`src/rtl/ccff_bitstream_loader_pkg.sv`:
```
// Shared types and constants for the ccff bitstream loader and its readback packer.
package ccff_bitstream_loader_pkg;

  localparam int unsigned WORD_W_DEFAULT = 32;

  typedef enum logic [1:0] {
    IDLE,
    LOAD,
    DRAIN,
    DONE
  } state_t;

  // Number of bitstream words required to fill a chain of chain_len bits.
  function automatic int unsigned words_needed(input int unsigned chain_len,
                                               input int unsigned word_w);
    return (chain_len + word_w - 1) / word_w;
  endfunction

endpackage

```
`src/rtl/ccff_rb_packer.sv`:
```
// Serial-to-word readback packer: collects chain tail bits MSB-first into words,
// with a left-aligned, zero-filled flush of a final partial word.
module ccff_rb_packer
  import ccff_bitstream_loader_pkg::*;
#(
  parameter int unsigned WORD_W = WORD_W_DEFAULT
) (
  input  logic              clk,
  input  logic              rst_n,
  input  logic              clear,
  input  logic              capture,
  input  logic              tail,
  input  logic              flush,
  output logic              rb_valid,
  output logic [WORD_W-1:0] rb_data,
  output logic              empty
);

  localparam int unsigned FILL_W = $clog2(WORD_W + 1);

  logic [WORD_W-1:0] rb_shift;
  logic [WORD_W-1:0] rb_shift_next;
  logic [FILL_W-1:0] fill;

  // Next shift contents and empty flag.
  always_comb begin
    rb_shift_next = (rb_shift << 1) | WORD_W'(tail);
    empty         = (fill == '0);
  end

  // Capture one bit per chain shift; publish full words, flush partial word on request.
  always_ff @(posedge clk or negedge rst_n) begin
    if (!rst_n) begin
      rb_shift <= '0;
      fill     <= '0;
      rb_valid <= 1'b0;
      rb_data  <= '0;
    end else if (clear) begin
      rb_shift <= '0;
      fill     <= '0;
      rb_valid <= 1'b0;
    end else begin
      rb_valid <= 1'b0;
      if (capture) begin
        if (fill == FILL_W'(WORD_W - 1)) begin
          rb_data  <= rb_shift_next;
          rb_valid <= 1'b1;
          rb_shift <= '0;
          fill     <= '0;
        end else begin
          rb_shift <= rb_shift_next;
          fill     <= fill + 1'b1;
        end
      end else if (flush && (fill != '0)) begin
        rb_data  <= rb_shift << (FILL_W'(WORD_W) - fill);
        rb_valid <= 1'b1;
        rb_shift <= '0;
        fill     <= '0;
      end
    end
  end

endmodule

```
`src/rtl/ccff_bitstream_loader.sv`:
```
// Configuration-chain feeder: serializes bitstream words MSB-first onto ccff_head,
// drives the chain clock enable, and packs ccff_tail bits into readback words.
module ccff_bitstream_loader
  import ccff_bitstream_loader_pkg::*;
#(
  parameter int unsigned CHAIN_LEN = 1024,
  parameter int unsigned WORD_W    = WORD_W_DEFAULT
) (
  input  logic              prog_clk,
  input  logic              pReset,
  input  logic              start,
  input  logic              abort,
  input  logic              word_valid,
  input  logic [WORD_W-1:0] word_data,
  output logic              word_ready,
  output logic              ccff_head,
  output logic              cfg_clk_en,
  input  logic              ccff_tail,
  output logic              rb_valid,
  output logic [WORD_W-1:0] rb_data,
  output logic              busy,
  output logic              done
);

  localparam int unsigned CNT_W   = $clog2(CHAIN_LEN + 1);
  localparam int unsigned N_WORDS = words_needed(CHAIN_LEN, WORD_W);
  localparam int unsigned WCNT_W  = $clog2(N_WORDS + 1);
  localparam int unsigned SCNT_W  = $clog2(WORD_W + 1);

  state_t            state;
  state_t            state_next;
  logic [WORD_W-1:0] shift_reg;
  logic [SCNT_W-1:0] shift_cnt;
  logic [WORD_W-1:0] hold_reg;
  logic              hold_full;
  logic [CNT_W-1:0]  bit_cnt;
  logic [WCNT_W-1:0] words_acc;
  logic              accept;
  logic              emit;
  logic              refill;
  logic              chain_full;
  logic              rb_empty;

  // Handshake, emit and refill qualifiers for the current cycle.
  always_comb begin
    chain_full = (bit_cnt == CNT_W'(CHAIN_LEN));
    emit       = (state == LOAD) && (shift_cnt != '0) && !chain_full && !abort;
    accept     = word_valid && word_ready;
    refill     = (shift_cnt == '0) || (emit && (shift_cnt == SCNT_W'(1)));
  end

  // State register.
  always_ff @(posedge prog_clk or negedge pReset) begin
    if (!pReset) state <= IDLE;
    else         state <= state_next;
  end

  // Next-state logic; abort overrides everything, including a same-cycle start.
  always_comb begin
    state_next = state;
    case (state)
      IDLE:    if (start) state_next = LOAD;
      LOAD:    if (chain_full) state_next = DRAIN;
      DRAIN:   if (rb_empty) state_next = DONE;
      DONE:    if (start) state_next = LOAD;
      default: state_next = IDLE;
    endcase
    if (abort) state_next = IDLE;
  end

  // FSM-derived outputs.
  always_comb begin
    busy       = (state == LOAD) || (state == DRAIN);
    done       = (state == DONE);
    word_ready = (state == LOAD) && !hold_full && (words_acc < WCNT_W'(N_WORDS));
  end

  // Double-buffered datapath. When the shift register empties (or issues its last
  // bit) it is refilled from the holding register if occupied, else straight from an
  // accepted word, so an empty pipeline costs one accept edge before the first emit.
  always_ff @(posedge prog_clk or negedge pReset) begin
    if (!pReset) begin
      shift_reg <= '0;
      shift_cnt <= '0;
      hold_reg  <= '0;
      hold_full <= 1'b0;
      bit_cnt   <= '0;
      words_acc <= '0;
    end else if (state_next != LOAD) begin
      shift_reg <= '0;
      shift_cnt <= '0;
      hold_reg  <= '0;
      hold_full <= 1'b0;
      bit_cnt   <= '0;
      words_acc <= '0;
    end else begin
      if (accept) words_acc <= words_acc + 1'b1;
      if (emit)   bit_cnt   <= bit_cnt + 1'b1;
      if (refill) begin
        if (hold_full) begin
          shift_reg <= hold_reg;
          shift_cnt <= SCNT_W'(WORD_W);
          hold_full <= 1'b0;
        end else if (accept) begin
          shift_reg <= word_data;
          shift_cnt <= SCNT_W'(WORD_W);
        end else begin
          shift_reg <= '0;
          shift_cnt <= '0;
        end
      end else begin
        if (emit) begin
          shift_reg <= shift_reg << 1;
          shift_cnt <= shift_cnt - 1'b1;
        end
        if (accept) begin
          hold_reg  <= word_data;
          hold_full <= 1'b1;
        end
      end
    end
  end

  // Registered chain outputs; ccff_head holds its value while the chain is stalled.
  always_ff @(posedge prog_clk or negedge pReset) begin
    if (!pReset) begin
      ccff_head  <= 1'b0;
      cfg_clk_en <= 1'b0;
    end else begin
      cfg_clk_en <= emit;
      if (emit) ccff_head <= shift_reg[WORD_W-1];
    end
  end

  ccff_rb_packer #(
    .WORD_W(WORD_W)
  ) u_rb_packer (
    .clk     (prog_clk),
    .rst_n   (pReset),
    .clear   (abort),
    .capture (cfg_clk_en),
    .tail    (ccff_tail),
    .flush   (state == DRAIN),
    .rb_valid(rb_valid),
    .rb_data (rb_data),
    .empty   (rb_empty)
  );

endmodule

```
`config.mk`:
```
export PLATFORM = asap7
export DESIGN_NAME = ccff_bitstream_loader
export DESIGN_NICKNAME = d
export VERILOG_FILES = /design/src/rtl/ccff_bitstream_loader_pkg.sv /design/src/rtl/ccff_rb_packer.sv /design/src/rtl/ccff_bitstream_loader.sv
export SDC_FILE = /design/constraint.sdc
export NUM_CORES = 1
export LEC_CHECK = 0
export ABC_AREA = 1
export BUFFER_PORTS_ARGS = -buffer_cell BUFx2_ASAP7_75t_R
export CAP_MARGIN = 40
export CORE_ASPECT_RATIO = 0.75
export CORE_MARGIN = 1.2
export CORE_UTILIZATION = 55
export CORNER = TC
export DETAILED_ROUTE_END_ITERATION = 12
export HOLD_SLACK_MARGIN = 8.0
export PLACE_DENSITY = 0.85
export SKIP_CTS_REPAIR_TIMING = 1
export SLEW_MARGIN = 20
export SYNTH_ARGS = -nofsm -noshare
export SYNTH_HDL_FRONTEND = slang
export SYNTH_SLANG_ARGS = --single-unit
```
`constraint.sdc`:
```
# times in ps, capacitances in fF
create_clock -name prog_clk -period 380 [get_ports prog_clk]
set_clock_uncertainty 5 [all_clocks]
set_input_delay 19 -clock prog_clk [delete_from_list [all_inputs] [get_ports prog_clk]]
set_output_delay 19 -clock prog_clk [all_outputs]
set_load 1 [all_outputs]
```
-- Word level (Yosys, flattened, before mapping)
Index checks and enable logic that the tools add are counted.
W data, S select, Z words.
- $add $sub $neg: 5
- order comparisons: 1
- equal/unequal tests: 9
- shifts and indexed selects: 1
- multiplexer cells: 40
- bitwise logic cells: 2
- reduce and logical (&&, ||, !) cells: 27
- operator list (operator ; count):
    $mux W32 ; 15
    $mux W6 ; 11
    $or A32 B1 Y32 ; 1
    $shl A32 B6 Y32 ; 1
    $mux W11 ; 2
    $add A6 B1 Y6 const B ; 2
    $logic_not A6 Y1 ; 2
    $reduce_bool A6 Y1 ; 2
    $add A11 B1 Y11 const B ; 1
    $eq A11 B11 Y1 const B ; 1
    $reduce_bool A3 Y1 ; 3
    $logic_and A1 B1 Y1 ; 8
    $mux W2 ; 4
    $mux W1 ; 7
    $eq A6 B1 Y1 const B ; 1
    $eq A6 B5 Y1 const B ; 1
    $lt A6 B6 Y1 const B ; 1
    $ne A2 B1 Y1 const B ; 3
    $pmux W2 S3 ; 1
    $reduce_bool A2 Y1 ; 3
    $sub A6 B1 Y6 const B ; 1
    $sub A6 B6 Y6 const A ; 1
    $eq A2 B2 Y1 const B ; 2
    $logic_not A1 Y1 ; 3
    other kinds (7) ; 8
- register bits: 163
- bits of input ports: 38
- output and inout bits: 38
- logic and storage cells: 98

-- Depth between registers and ports, before layout
Gate-level depths: netlist (run 1).
- word-level depth: 8
- depth in mapped cells: 12
- gate-level depth less buffers: 10

-- Cells and area by module
From an unflattened synthesis (run 1), not the netlist that was laid out.
- cell total of the unflattened synthesis: 1344
- area, all modules: 176.564 um^2
- modules (own cells, without submodules) (module ; instances ; cells an instance ; area an instance (um^2) ; seq. area each (um^2)):
    ccff_bitstream_loader ; 1 ; 673 ; 89.711 ; 34.875
    ccff_rb_packer ; 1 ; 671 ; 86.853 ; 26.915

-- Worst setup path after synthesis (run 1)
Ideal clock, no wire load.
- kind: register -> register
- start point: register bit_cnt[8]
- end point: register hold_reg[10]
- library setup time: 28.0 ps
- arrival: 319.6 ps
- required time: 347.0 ps
- path slack: 27.3 ps
- cell stages (with the launch flop): 10
- path buffers: 1
- period minus slack after synthesis: 352.7 ps
- cells stage by stage: DFFASRHQNx1 -> NAND2x1 -> NOR2x2 -> NAND3x2 -> OA21x2 -> INVx2 -> NOR2x2 -> OAI21x1 -> BUFx4f -> OAI22x1
- word-level cells in the longest chain between the ends: 8
- elaborated cells between the ends (all ways): 14
- those cells by class: 3 x eq/ne; 4 x mux; 7 x reduce/logical
- ends and longest elaborated chain (what ; RTL line ; text):
    start: declaration ; ccff_bitstream_loader.sv:36 ; logic [CNT_W-1:0] bit_cnt;
    start signal: assignment ; ccff_bitstream_loader.sv:98 ; if (emit) bit_cnt <= bit_cnt + 1'b1;
    $eq A11 B11 Y1 (*) ; ccff_bitstream_loader.sv:46 ; chain_full = (bit_cnt == CNT_W'(CHAIN_LEN));
    parallel branches: the longest is 7 deep, another holds $pmux W2 S3 ; -- ;
    end signal: assignment ; ccff_bitstream_loader.sv:117 ; hold_reg <= word_data;
    end: declaration ; ccff_bitstream_loader.sv:34 ; logic [WORD_W-1:0] hold_reg;
Every way passes the cells marked *.
A chain may end at the register's enable or synchronous reset.

-- Worst setup path in the final report (run 1)
- start point: register u_rb_packer.fill[1]
- end point: register shift_reg[31]
- word-level cells in the longest chain between the ends: 6
- elaborated cells between the ends (all ways): 7
- those cells by class: 1 x eq/ne; 4 x mux; 2 x reduce/logical
- ends and longest elaborated chain (what ; RTL line ; text):
    start: declaration ; ccff_rb_packer.sv:23 ; logic [FILL_W-1:0] fill;
    start signal: assignment ; ccff_rb_packer.sv:52 ; fill <= fill + 1'b1;
    $logic_not A6 Y1 (*) ; ccff_rb_packer.sv:28 ; empty = (fill == '0);
    $mux W2 (*) ; ccff_bitstream_loader.sv:64 ; DRAIN: if (rb_empty) state_next = DONE;
    $pmux W2 S3 (*) ; ccff_bitstream_loader.sv:61 ; case (state)
    $mux W2 (*) ; ccff_bitstream_loader.sv:68 ; if (abort) state_next = IDLE;
    named net state_next[0] ; ccff_bitstream_loader.sv:31 ; state_t state_next;
    $ne A2 B1 Y1 (*) ; ccff_bitstream_loader.sv:89 ; end else if (state_next != LOAD) begin
    $reduce_bool A3 Y1 (no line) / $mux W32 (equally long branches) ; -- ;
    end signal: assignment ; ccff_bitstream_loader.sv:101 ; shift_reg <= hold_reg;
    end signal: assignment ; ccff_bitstream_loader.sv:105 ; shift_reg <= word_data;
    end signal: assignment ; ccff_bitstream_loader.sv:113 ; shift_reg <= shift_reg << 1;
    end: declaration ; ccff_bitstream_loader.sv:32 ; logic [WORD_W-1:0] shift_reg;
The timed path passes the listed nets; every way through them passes the cells marked *.

==> impl_metrics.env, run 1 <==
export IMPL_ant_nets=0
export IMPL_synth_cells=1360
export IMPL_num_antenna_cells=0
export IMPL_layout_cells_non_filler=1863
export IMPL_place_detailed_hpwl_mm=2.67
export IMPL_grt_pass1_wl_mm=5.90
export IMPL_power_per_cell_area_nw_per_um2=4340
export IMPL_util_after_layout_pct=66.2
export IMPL_worst_setup_path_end_kind="register"
export IMPL_critPathSlowestCell="DFFASRHQNx1_ASAP7_75t_R"
export IMPL_cp_top_family="simple AND/OR/NAND/NOR gates"
export IMPL_detail_route_iter0_violations=351
export IMPL_row_count=57
export IMPL_yosysUniqueCellTypes=31
export IMPL_final_max_slew_viol_count=0
export IMPL_tightest_slew_ps=186
export IMPL_crit_path_start="u_rb_packer.fill[1]$_DFFE_PN0P_"
export IMPL_coreArea_um2=318
export IMPL_cts_buffers_inserted=17
export IMPL_cts_num_sinks=163
export IMPL_insertion_delay_ps=90
export IMPL_cp_cell_sequence="NAND3x1 > NOR3x1 > NAND3x1 > AOI21x1 > NAND2x2 > BUFx3 > NOR2x1 > OAI21x1 > NAND2x1"
export IMPL_drive_gt1_share_pct=25.2
export IMPL_crit_path_frequent_cell="NAND3x1_ASAP7_75t_R"
export IMPL_cp_num_buf_inv=1
export IMPL_asyncSetResetFlopFracSynth_pct=100
export IMPL_setup_tns_ps=0
export IMPL_status="complete, no violations"
export IMPL_timing_hold_worst_start="word_data[0]"
export IMPL_drt_pass1_iter_count=4
export IMPL_fmaxAchievable_mhz=2680
export IMPL_place_congestion=0.581
export IMPL_routedLengthm2_mm=1.36
export IMPL_critical_path_arrival_ps=449
export IMPL_grt_start_max_net_pins=63
export IMPL_grt_overflow=0
export IMPL_max_vdd_ir_drop_uv=3470
export IMPL_cp_max_fo=11
export IMPL_max_slew_margin_pct=42.0
export IMPL_slowest_stage_delay_cp_ps=90
export IMPL_detailed_place_area_um2=193
export IMPL_leakage_nw=177
export IMPL_reg2reg_from="u_rb_packer.fill[1]$_DFFE_PN0P_"
export IMPL_area_growth_synth_to_final_pct=18.4
export IMPL_tritoncts_clock_tree="done"
export IMPL_post_place_cells=1673
export IMPL_layout_min_cycle_time_ps=373
export IMPL_die_span_y_um=18.0
export IMPL_route_detailed_drc=0
export IMPL_top_level_ports=76
export IMPL_ys_seq_elements=163
export IMPL_floorplan_die_width_um=23.2
export IMPL_reg2reg_depth=9
export IMPL_synth_cell_area_um2=178
export IMPL_count_of_nets_after_finishing=1774
export IMPL_timing_final_crit_share_pct=98.2
export IMPL_port_buffers=75
export IMPL_setup_worst_path_start_class="register"
export IMPL_via_per_inst=7.34
export IMPL_cts_htree_levels=4
export IMPL_number_of_vias_in_the_routed_layout=13700
export IMPL_grt_total_usage_pct=10.8
export IMPL_worst_r2r_endpoint="shift_reg[31]$_DFFE_PN0P_"
export IMPL_avgRoutedWirePerCell_um=2.14
export IMPL_cts_root_buf="BUFx4_ASAP7_75t_R"
export IMPL_final_hold_violation_count=0
export IMPL_crit_required_ps=455
export IMPL_m4WireLength_um=551
export IMPL_synth_area_per_cell_um2=0.131
export IMPL_m3_length_mm=2.01
export IMPL_min_path_type="input port to register"
export IMPL_floorplan_initialDensity_pct=55.9
export IMPL_worst_setup_hold_path_clk_slew_ps=19
export IMPL_synth_sequential_area_ratio_pct=34.7
export IMPL_max_cap_violations=0
export IMPL_cp_endpoint="shift_reg[31]$_DFFE_PN0P_"
export IMPL_levels_on_crit_path=9
export IMPL_post_detailed_routing_wire_length_mm=4.00
export IMPL_dieArea_um2=417
export IMPL_max_clock_path_buffers=2
export IMPL_kind_of_critical_path="register to register"
export IMPL_first_global_vias=11600
export IMPL_synth_flop_cell="DFFASRHQNx1_ASAP7_75t_R"
export IMPL_final_design_area_no_fill_um2=211
export IMPL_yosysWarningCount=1
export IMPL_setup_reg_to_reg_worst_slack_ps=7
export IMPL_report_final_setup_viol=0
-- synthesized netlist by cell type (2+ instances only) --
library cell | instances | share of area [%]
NOR3x1_ASAP7_75t_R | 4 | 0.36
NOR3x2_ASAP7_75t_R | 2 | 0.33
AOI22x1_ASAP7_75t_R | 8 | 0.66
BUFx2_ASAP7_75t_R | 68 | 2.8
DFFASRHQNx1_ASAP7_75t_R | 163 | 35
OAI22x1_ASAP7_75t_R | 36 | 2.9
BUFx6f_ASAP7_75t_R | 8 | 0.66
NOR2x1_ASAP7_75t_R | 184 | 9.0
AND2x2_ASAP7_75t_R | 40 | 2.0
INVx2_ASAP7_75t_R | 5 | 0.16
BUFx4f_ASAP7_75t_R | 3 | 0.20
NAND3x1_ASAP7_75t_R | 44 | 4.0
OA21x2_ASAP7_75t_R | 41 | 2.4
AO21x1_ASAP7_75t_R | 29 | 1.4
XOR2x2_ASAP7_75t_R | 6 | 0.54
NOR2x2_ASAP7_75t_R | 7 | 0.57
AO32x1_ASAP7_75t_R | 36 | 2.4
INVx1_ASAP7_75t_R | 142 | 3.5
NAND3x2_ASAP7_75t_R | 3 | 0.49
OR3x1_ASAP7_75t_R | 7 | 0.34
AOI21x1_ASAP7_75t_R | 183 | 12
AND3x1_ASAP7_75t_R | 29 | 1.4
NAND2x1_ASAP7_75t_R | 177 | 8.7
OR2x2_ASAP7_75t_R | 3 | 0.15
OAI21x1_ASAP7_75t_R | 105 | 6.9
NAND2x2_ASAP7_75t_R | 5 | 0.41
BUFx3_ASAP7_75t_R | 18 | 0.88
-- worst register-to-register path, delay by kind of cell (launching register included) --
family,cells,stage delay [ps]
compound gates,2,47
buf+inv,1,43
flops,1,90
simple gates,6,181
-- power by group --
part	internal (mW)	switching, mW
clock network	0.224	0.229
logic	0.0469	0.0989
registers	0.311	0.00313
-- cells by family (layout without fill, tap and decap cells) --
group,count (synthesis),count (layout),synth area share (%)
compound gates,439,439,28.7
xor+xnor,6,6,0.541
buf+inv,245,472,8.23
flops,163,163,34.7
other cells,1,163,0.0246
simple gates,506,506,27.8
-- per-layer routing --
| metal | vias to the layer above | share of wire [%] | global-route usage, % |
|---|---|---|---|
| M7 | - | 0 | 0 |
| M6 | 0 | 0.15 | 0 |
| M5 | 6 | 1.8 | 1.79 |
| M4 | 91 | 14 | 3.00 |
| M3 | 1123 | 50 | 20.7 |
| M2 | 7382 | 34 | 27.5 |
| M1 | 5077 | - | - |
-- final cells by class --
type	instances	area [um2]
clock buffer	19	3.72
multi-input combinational	951	102
tap	114	3.32
clock inverter	13	2.45
inverter	147	6.52
fill	1503	108
tie	163	7.13
sequential	163	61.8
timing repair buffer	293	24.2
-- cells in the final DEF, fill, tap and decap left out, types with 3 or more instances in the layout --
cell,count
NOR3x1_ASAP7_75t_R,4
TIEHIx1_ASAP7_75t_R,163
NAND3x1_ASAP7_75t_R,44
BUFx6f_ASAP7_75t_R,22
OR2x2_ASAP7_75t_R,3
OA21x2_ASAP7_75t_R,41
BUFx2_ASAP7_75t_R,220
BUFx8_ASAP7_75t_R,3
XOR2x2_ASAP7_75t_R,6
BUFx3_ASAP7_75t_R,45
NAND2x1_ASAP7_75t_R,176
NOR2x2_ASAP7_75t_R,7
OAI22x1_ASAP7_75t_R,36
AND2x2_ASAP7_75t_R,40
AOI22x1_ASAP7_75t_R,8
INVx6_ASAP7_75t_R,3
NAND2x2_ASAP7_75t_R,6
AND3x1_ASAP7_75t_R,28
INVx1_ASAP7_75t_R,141
AO32x1_ASAP7_75t_R,36
DFFASRHQNx1_ASAP7_75t_R,163
OAI21x1_ASAP7_75t_R,105
INVx5_ASAP7_75t_R,3
AO21x1_ASAP7_75t_R,29
AOI21x1_ASAP7_75t_R,183
OR3x1_ASAP7_75t_R,7
NAND3x2_ASAP7_75t_R,3
CKINVDCx5p33_ASAP7_75t_R,4
NOR2x1_ASAP7_75t_R,184
BUFx10_ASAP7_75t_R,19
INVx2_ASAP7_75t_R,6
-- worst min-delay path by stage --
| stage | endpoint | slack [ps] | cells past startpoint |
|---|---|---|---|
| final | shift_reg[0]$_DFFE_PN0P_ | 10 | 7 |
| after global routing | shift_reg[0]$_DFFE_PN0P_ | 9 | 7 |
| after CTS | hold_reg[17]$_DFFE_PN0P_ | -56 | 1 |
| after detailed placement | hold_reg[17]$_DFFE_PN0P_ | 41 | 1 |
| after global placement | hold_reg[17]$_DFFE_PN0P_ | 40 | 1 |
| after floorplan | bit_cnt[0]$_DFFE_PN0P_ | -7 | 0 |
-- metrics by stage --
stage          hold WS [ps]  total power [mW]  setup slack [ps]
2_1_floorplan         -7.16             0.413              27.3
3_3_place_gp           40.4             0.445              12.9
3_5_place_dp           40.9             0.446              4.28
4_1_cts               -55.8             0.891              1.66
5_1_grt                9.19             0.937             -2.45
6_report               10.4             0.914              6.69
(Power assumes the default switching activity.)
==> inputs of run 2 (changes only) <==
- CTS_BUF_LIST: default -> BUFx4_ASAP7_75t_R BUFx8_ASAP7_75t_R
- PLACE_DENSITY: 0.85 -> 0.75
==> run 2 against run 1 <==
Net effect: critical endpoint is now hold_reg[18]$_DFFE_PN0P_; sequential share of layout area up 0.18 points; critical path type unchanged; die area unchanged; cell count unchanged; sequential power about the same; core utilization down 0.39 points; global-route usage up 0.14 points; hold slack better by 0.40 ps; via count down 0.57%; design area down 0.60%.
==> impl_metrics.env, run 2 (same netlist as run 1, synthesis figures left out) <==
export IMPL_status="complete, no violations"
export IMPL_max_cap_violations=0
export IMPL_num_antenna_cells=0
export IMPL_grt_overflow=0
export IMPL_layout_cells_most_common_list="BUFx2_ASAP7_75t_R (220), NOR2x1_ASAP7_75t_R (184), AOI21x1_ASAP7_75t_R (183), NAND2x1_ASAP7_75t_R (177)"
export IMPL_top_level_ports=76
export IMPL_ant_nets=0
export IMPL_grt_start_max_net_pins=59
export IMPL_max_slew_margin_pct=44.0
export IMPL_slowest_stage_delay_cp_ps=74
export IMPL_pre_cts_slack_ps=8.85
export IMPL_floorplan_die_width_um=23.2
export IMPL_min_path_type="input port to asynchronous set/reset pin"
export IMPL_cts_htree_levels=4
export IMPL_finalWorstSetupSlack_ps=6.65
export IMPL_reg2reg_depth=10
export IMPL_cp_max_fo=24
export IMPL_report_final_setup_viol=0
export IMPL_insertion_delay_ps=83
export IMPL_mostFrequentLayoutCell="BUFx2_ASAP7_75t_R"
export IMPL_worst_setup_hold_path_clk_slew_ps=20
export IMPL_grt_pass1_wl_mm=5.93
export IMPL_cp_cell_sequence="NAND2x1 > NOR2x1 > NAND3x2 > OA21x2 > INVx2 > NOR2x2 > OAI21x1 > BUFx6f > OAI22x1 > BUFx2"
export IMPL_detail_route_iter0_violations=369
export IMPL_power_per_cell_area_nw_per_um2=4030
export IMPL_drive_gt1_share_pct=25.0
export IMPL_kind_of_critical_path="register to register"
export IMPL_crit_path_start="bit_cnt[7]$_DFFE_PN0P_"
export IMPL_place_congestion=0.596
export IMPL_max_vdd_ir_drop_uv=2540
export IMPL_leakage_nw=175
export IMPL_row_count=57
export IMPL_final_max_slew_viol_count=0
export IMPL_cts_root_buf="BUFx4_ASAP7_75t_R"
export IMPL_max_clock_path_buffers=2
export IMPL_via_per_inst=7.30
export IMPL_final_hold_violation_count=0
export IMPL_area_growth_synth_to_final_pct=17.7
export IMPL_critPathSlowestCell="DFFASRHQNx1_ASAP7_75t_R"
export IMPL_crit_required_ps=439
export IMPL_util_after_layout_pct=65.8
export IMPL_setup_worst_path_start_class="register"
export IMPL_worst_setup_path_end_kind="register"
export IMPL_dieArea_um2=417
export IMPL_drt_pass1_iter_count=4
export IMPL_cts_num_sinks=163
export IMPL_grt_total_usage_pct=10.9
export IMPL_avgRoutedWirePerCell_um=2.08
export IMPL_first_global_vias=11400
export IMPL_layout_min_cycle_time_ps=373
export IMPL_post_detailed_routing_wire_length_mm=3.88
export IMPL_final_fill_count=1681
export IMPL_floorplan_initialDensity_pct=55.9
export IMPL_port_buffers=75
export IMPL_tightest_slew_ps=179
export IMPL_place_detailed_hpwl_mm=2.73
export IMPL_route_detailed_drc=0
export IMPL_die_span_y_um=18.0
export IMPL_cts_buffers_inserted=17
export IMPL_number_of_vias_in_the_routed_layout=13600
export IMPL_coreArea_um2=318
export IMPL_tritoncts_clock_tree="done"
export IMPL_timing_final_crit_share_pct=98.3
export IMPL_critical_path_arrival_ps=432
export IMPL_reg2reg_from="bit_cnt[7]$_DFFE_PN0P_"
export IMPL_count_of_nets_after_finishing=1774
export IMPL_fmaxAchievable_mhz=2680
[run 2: final cells by class]
type	count	area (um2)	share of cell area, %
clock buffers	18	3.08	1.47
clock inverters	14	1.88	0.898
inverters	147	6.52	3.11
multi-input cells	951	102	48.5
flip-flops and latches	163	61.8	29.5
well taps	114	3.32	1.59
tie cells	163	7.13	3.40
repair buffers	293	24.2	11.6
[run 2: per-stage QoR]
stage | total power [mW] | instance area (um2) | hold slack [ps] | setup TNS, ps | std cells
after floorplan | 0.413 | 185 | -7.16 | 0 | 1522
after global placement | 0.446 | 194 | 41.6 | 0 | 1682
after detailed placement | 0.447 | 194 | 41.9 | 0 | 1682
after CTS | 0.825 | 198 | -49.3 | 0 | 1714
after global routing | 0.870 | 209 | 12.1 | -2.51 | 1863
final | 0.843 | 209 | 10.8 | 0 | 1863
[run 2: path summary, 6_finish.rpt]
kind / end / slack [ps]
min: hold_reg[17]$_DFFE_PN0P_ / 11
max in group asynchronous: u_rb_packer.rb_shift[19]$_DFFE_PN0P_ / 288
min reg2reg: hold_reg[26]$_DFFE_PN0P_ / 51
max reg2reg: hold_reg[18]$_DFFE_PN0P_ / 7
min in group prog_clk: shift_reg[31]$_DFFE_PN0P_ / 14
max: hold_reg[18]$_DFFE_PN0P_ / 7
[run 2: per-layer routing]
metal  track usage, %  vias up  routed length [um]
M1                  -     5076                   -
M2               30.6     7476                1580
M3               18.9      971                1740
M4               2.92       78                 486
M5               1.77        0                  64
M6                  0        0                   0
M7                  0        -                   0
[run 2: worst max-delay path, delay by kind of cell (launching register included)]
kind | cells | cell delay, ps
buffers and inverters | 3 | 74
AOI/OAI and AO/OA | 3 | 84
and+or+nand+nor | 4 | 96
DFF | 1 | 74
[run 2: power by group]
group	internal (mW)	switching, mW
combinational	0.0472	0.0980
clock	0.174	0.210
sequential	0.311	0.00317
total	0.531	0.312
==> inputs of run 3 (changes only) <==
- ABC_AREA: 1 -> default
==> run 3 against run 2 <==
Net effect: synthesized area fell by 16%; via count fell by 10%; clock power barely moved; critical endpoint is now u_rb_packer.rb_data[31]$_DFFE_PN0P_; worst setup slack improved by 1.5 ps; die area fell by 14%; cell count fell by 19%; maximum frequency rose by 0.41%; clock-buffer cell count rose by 5; first-iteration DRC count rose by 14%.
==> impl_metrics.env, run 3 <==
export IMPL_synth_xor_xnor_area_share_pct=1.61
export IMPL_slowest_stage_delay_cp_ps=83
export IMPL_report_final_setup_viol=0
export IMPL_cts_htree_levels=4
export IMPL_post_synth_and_or_nand_nor_area_fraction_pct=18.6
export IMPL_grt_pass1_wl_mm=5.17
export IMPL_synthMostInstantiatedCell="DFFASRHQNx1_ASAP7_75t_R"
export IMPL_post_place_cells=1333
export IMPL_setup_worst_path_start_class="register"
export IMPL_mostFrequentLayoutCell="BUFx2_ASAP7_75t_R"
export IMPL_avgRoutedWirePerCell_um=2.33
export IMPL_synth_flop_cell="DFFASRHQNx1_ASAP7_75t_R"
export IMPL_port_buffers=75
export IMPL_cts_root_buf="BUFx4_ASAP7_75t_R"
export IMPL_synth_area_per_cell_um2=0.144
export IMPL_rsz0062_at_grt="no"
export IMPL_tightest_slew_ps=131
export IMPL_row_count=52
export IMPL_setup_tns_ps=0
export IMPL_area_growth_synth_to_final_pct=19.3
export IMPL_post_synth_most_frequent_cells="DFFASRHQNx1_ASAP7_75t_R (163), OR3x1_ASAP7_75t_R (131), INVx1_ASAP7_75t_R (85)"
export IMPL_place_congestion=0.593
export IMPL_post_synth_top_area_cell="DFFASRHQNx1_ASAP7_75t_R"
export IMPL_synth_cells=1033
export IMPL_grt_overflow=0
export IMPL_coreArea_um2=266
export IMPL_number_of_vias_in_the_routed_layout=12200
export IMPL_final_design_area_no_fill_um2=178
export IMPL_detailed_place_area_um2=163
export IMPL_final_hold_violation_count=0
export IMPL_yosysUniqueCellTypes=37
export IMPL_floorplan_initialDensity_pct=56.1
export IMPL_post_detailed_routing_wire_length_mm=3.53
export IMPL_first_global_vias=9809
export IMPL_cts_num_sinks=163
export IMPL_synth_compound_gate_area_share_pct=30.3
export IMPL_route_detailed_drc=0
export IMPL_cp_max_fo=39
export IMPL_cp_cell_sequence="AND5x1 > AO211x2 > OA22x2 > INVx4 > OA21x2 > OA211x2 > AOI22x1"
export IMPL_pre_cts_slack_ps=8.53
export IMPL_total_power_mw=0.838
export IMPL_insertion_delay_ps=82
export IMPL_dieArea_um2=357
export IMPL_die_span_y_um=16.7
export IMPL_layout_cells_non_filler=1515
export IMPL_util_after_layout_pct=66.9
export IMPL_yosysWarningCount=1
export IMPL_synth_top_cells_by_area="DFFASRHQNx1_ASAP7_75t_R (41%), OR3x1_ASAP7_75t_R (7.7%), AOI22x1_ASAP7_75t_R (7.3%), OA211x2_ASAP7_75t_R (6.3%), BUFx2_ASAP7_75t_R (3.8%)"
export IMPL_critPathSlowestCell="DFFASRHQNx1_ASAP7_75t_R"
export IMPL_leakage_nw=150
export IMPL_count_of_nets_after_finishing=1436
export IMPL_floorplan_die_width_um=21.4
export IMPL_crit_required_ps=432
export IMPL_synth_cell_area_um2=149
export IMPL_kind_of_critical_path="register to register"
export IMPL_grt_start_max_net_pins=64
export IMPL_max_cap_violations=0
export IMPL_fmaxAchievable_mhz=2690
export IMPL_layout_min_cycle_time_ps=372
export IMPL_final_max_slew_viol_count=0
export IMPL_asyncSetResetFlopFracSynth_pct=100
export IMPL_worst_setup_path_end_kind="register"
export IMPL_finalWorstSetupSlack_ps=8.16
export IMPL_drive_gt1_share_pct=40.9
export IMPL_critical_path_arrival_ps=424
export IMPL_cts_buffers_inserted=17
export IMPL_via_per_inst=8.06
export IMPL_netlist_area_leader_share_pct=41.4
export IMPL_ys_seq_elements=163
export IMPL_drt_pass1_iter_count=4
export IMPL_detail_route_iter0_violations=421
export IMPL_synth_fa_ha_area_share_pct=0
export IMPL_timing_final_crit_share_pct=97.9
export IMPL_ant_nets=0
export IMPL_place_detailed_hpwl_mm=2.28
export IMPL_max_clock_path_buffers=2
export IMPL_m3_length_mm=1.67
export IMPL_synth_comb_area_leader="compound AO/OA/AOI/OAI gates"
export IMPL_grt_total_usage_pct=11.1
export IMPL_m4WireLength_um=483
export IMPL_tritoncts_clock_tree="done"
export IMPL_max_vdd_ir_drop_uv=3070
export IMPL_num_antenna_cells=0
export IMPL_synth_sequential_area_ratio_pct=41.4
export IMPL_final_fill_count=1417
export IMPL_status="complete, no violations"
export IMPL_max_slew_margin_pct=59.0
export IMPL_holdWs_ps=8.70
export IMPL_power_per_cell_area_nw_per_um2=4710
export IMPL_min_path_type="input port to asynchronous set/reset pin"
export IMPL_routedLengthm2_mm=1.30
export IMPL_worst_setup_hold_path_clk_slew_ps=18
export IMPL_layout_cells_most_common_list="BUFx2_ASAP7_75t_R (220), DFFASRHQNx1_ASAP7_75t_R (163), TIEHIx1_ASAP7_75t_R (163), OR3x1_ASAP7_75t_R (131), INVx1_ASAP7_75t_R (83)"
export IMPL_top_level_ports=76
-- run 3: final timing paths --
check / start / endpoint / slack (ps) / cells past startpoint
worst max-delay path: u_rb_packer.fill[2]$_DFFE_PN0P_ / u_rb_packer.rb_data[31]$_DFFE_PN0P_ / 8 / 7
worst min-delay path: pReset / u_rb_packer.rb_data[27]$_DFFE_PN0P_ / 9 / 5
worst max register to register: u_rb_packer.fill[2]$_DFFE_PN0P_ / u_rb_packer.rb_data[31]$_DFFE_PN0P_ / 8 / 7
worst min register to register: shift_reg[27]$_DFFE_PN0P_ / shift_reg[27]$_DFFE_PN0P_ / 51 / 1
max in group asynchronous: pReset / hold_reg[23]$_DFFE_PN0P_ / 298 / 5
min in group prog_clk: word_valid / words_acc[1]$_DFFE_PN0P_ / 12 / 5
-- run 3: metal layers --
layer / GRT usage (%) / vias to the layer above
M7: 0 / -
M1: - / 4353
M6: 0 / 0
M2: 29.9 / 6766
M4: 3.59 / 94
M3: 19.5 / 1000
M5: 1.80 / 2
-- run 3: power by group --
group          total (mW)  internal [mW]  switching, mW
clock network       0.381          0.191          0.190
logic               0.131         0.0550         0.0758
registers           0.326          0.320        0.00569
-- run 3: worst max-delay path, delay by kind of cell, from the launching register on --
kind | cells | cell delay, ps
buf+inv | 1 | 27
simple gates | 1 | 60
compound gates | 5 | 155
flops | 1 | 83
-- run 3: logic make-up after synthesis --
kind of cell    Yosys count
other cells               1
xor+xnor                 15
compound gates          359
flops                   163
buf+inv                 186
simple gates            309
-- run 3: layout make-up --
cell class              count  area (um2)  area share, %
well taps                 104        3.03           1.70
repair buffers            282        22.4           12.6
clock inverters             9       0.671          0.377
flip-flops and latches    163        61.8           34.7
tie cells                 163        7.13           4.00
clock buffers              23        3.66           2.05
multi-input cells         684        75.5           42.4
inverters                  87        3.89           2.19
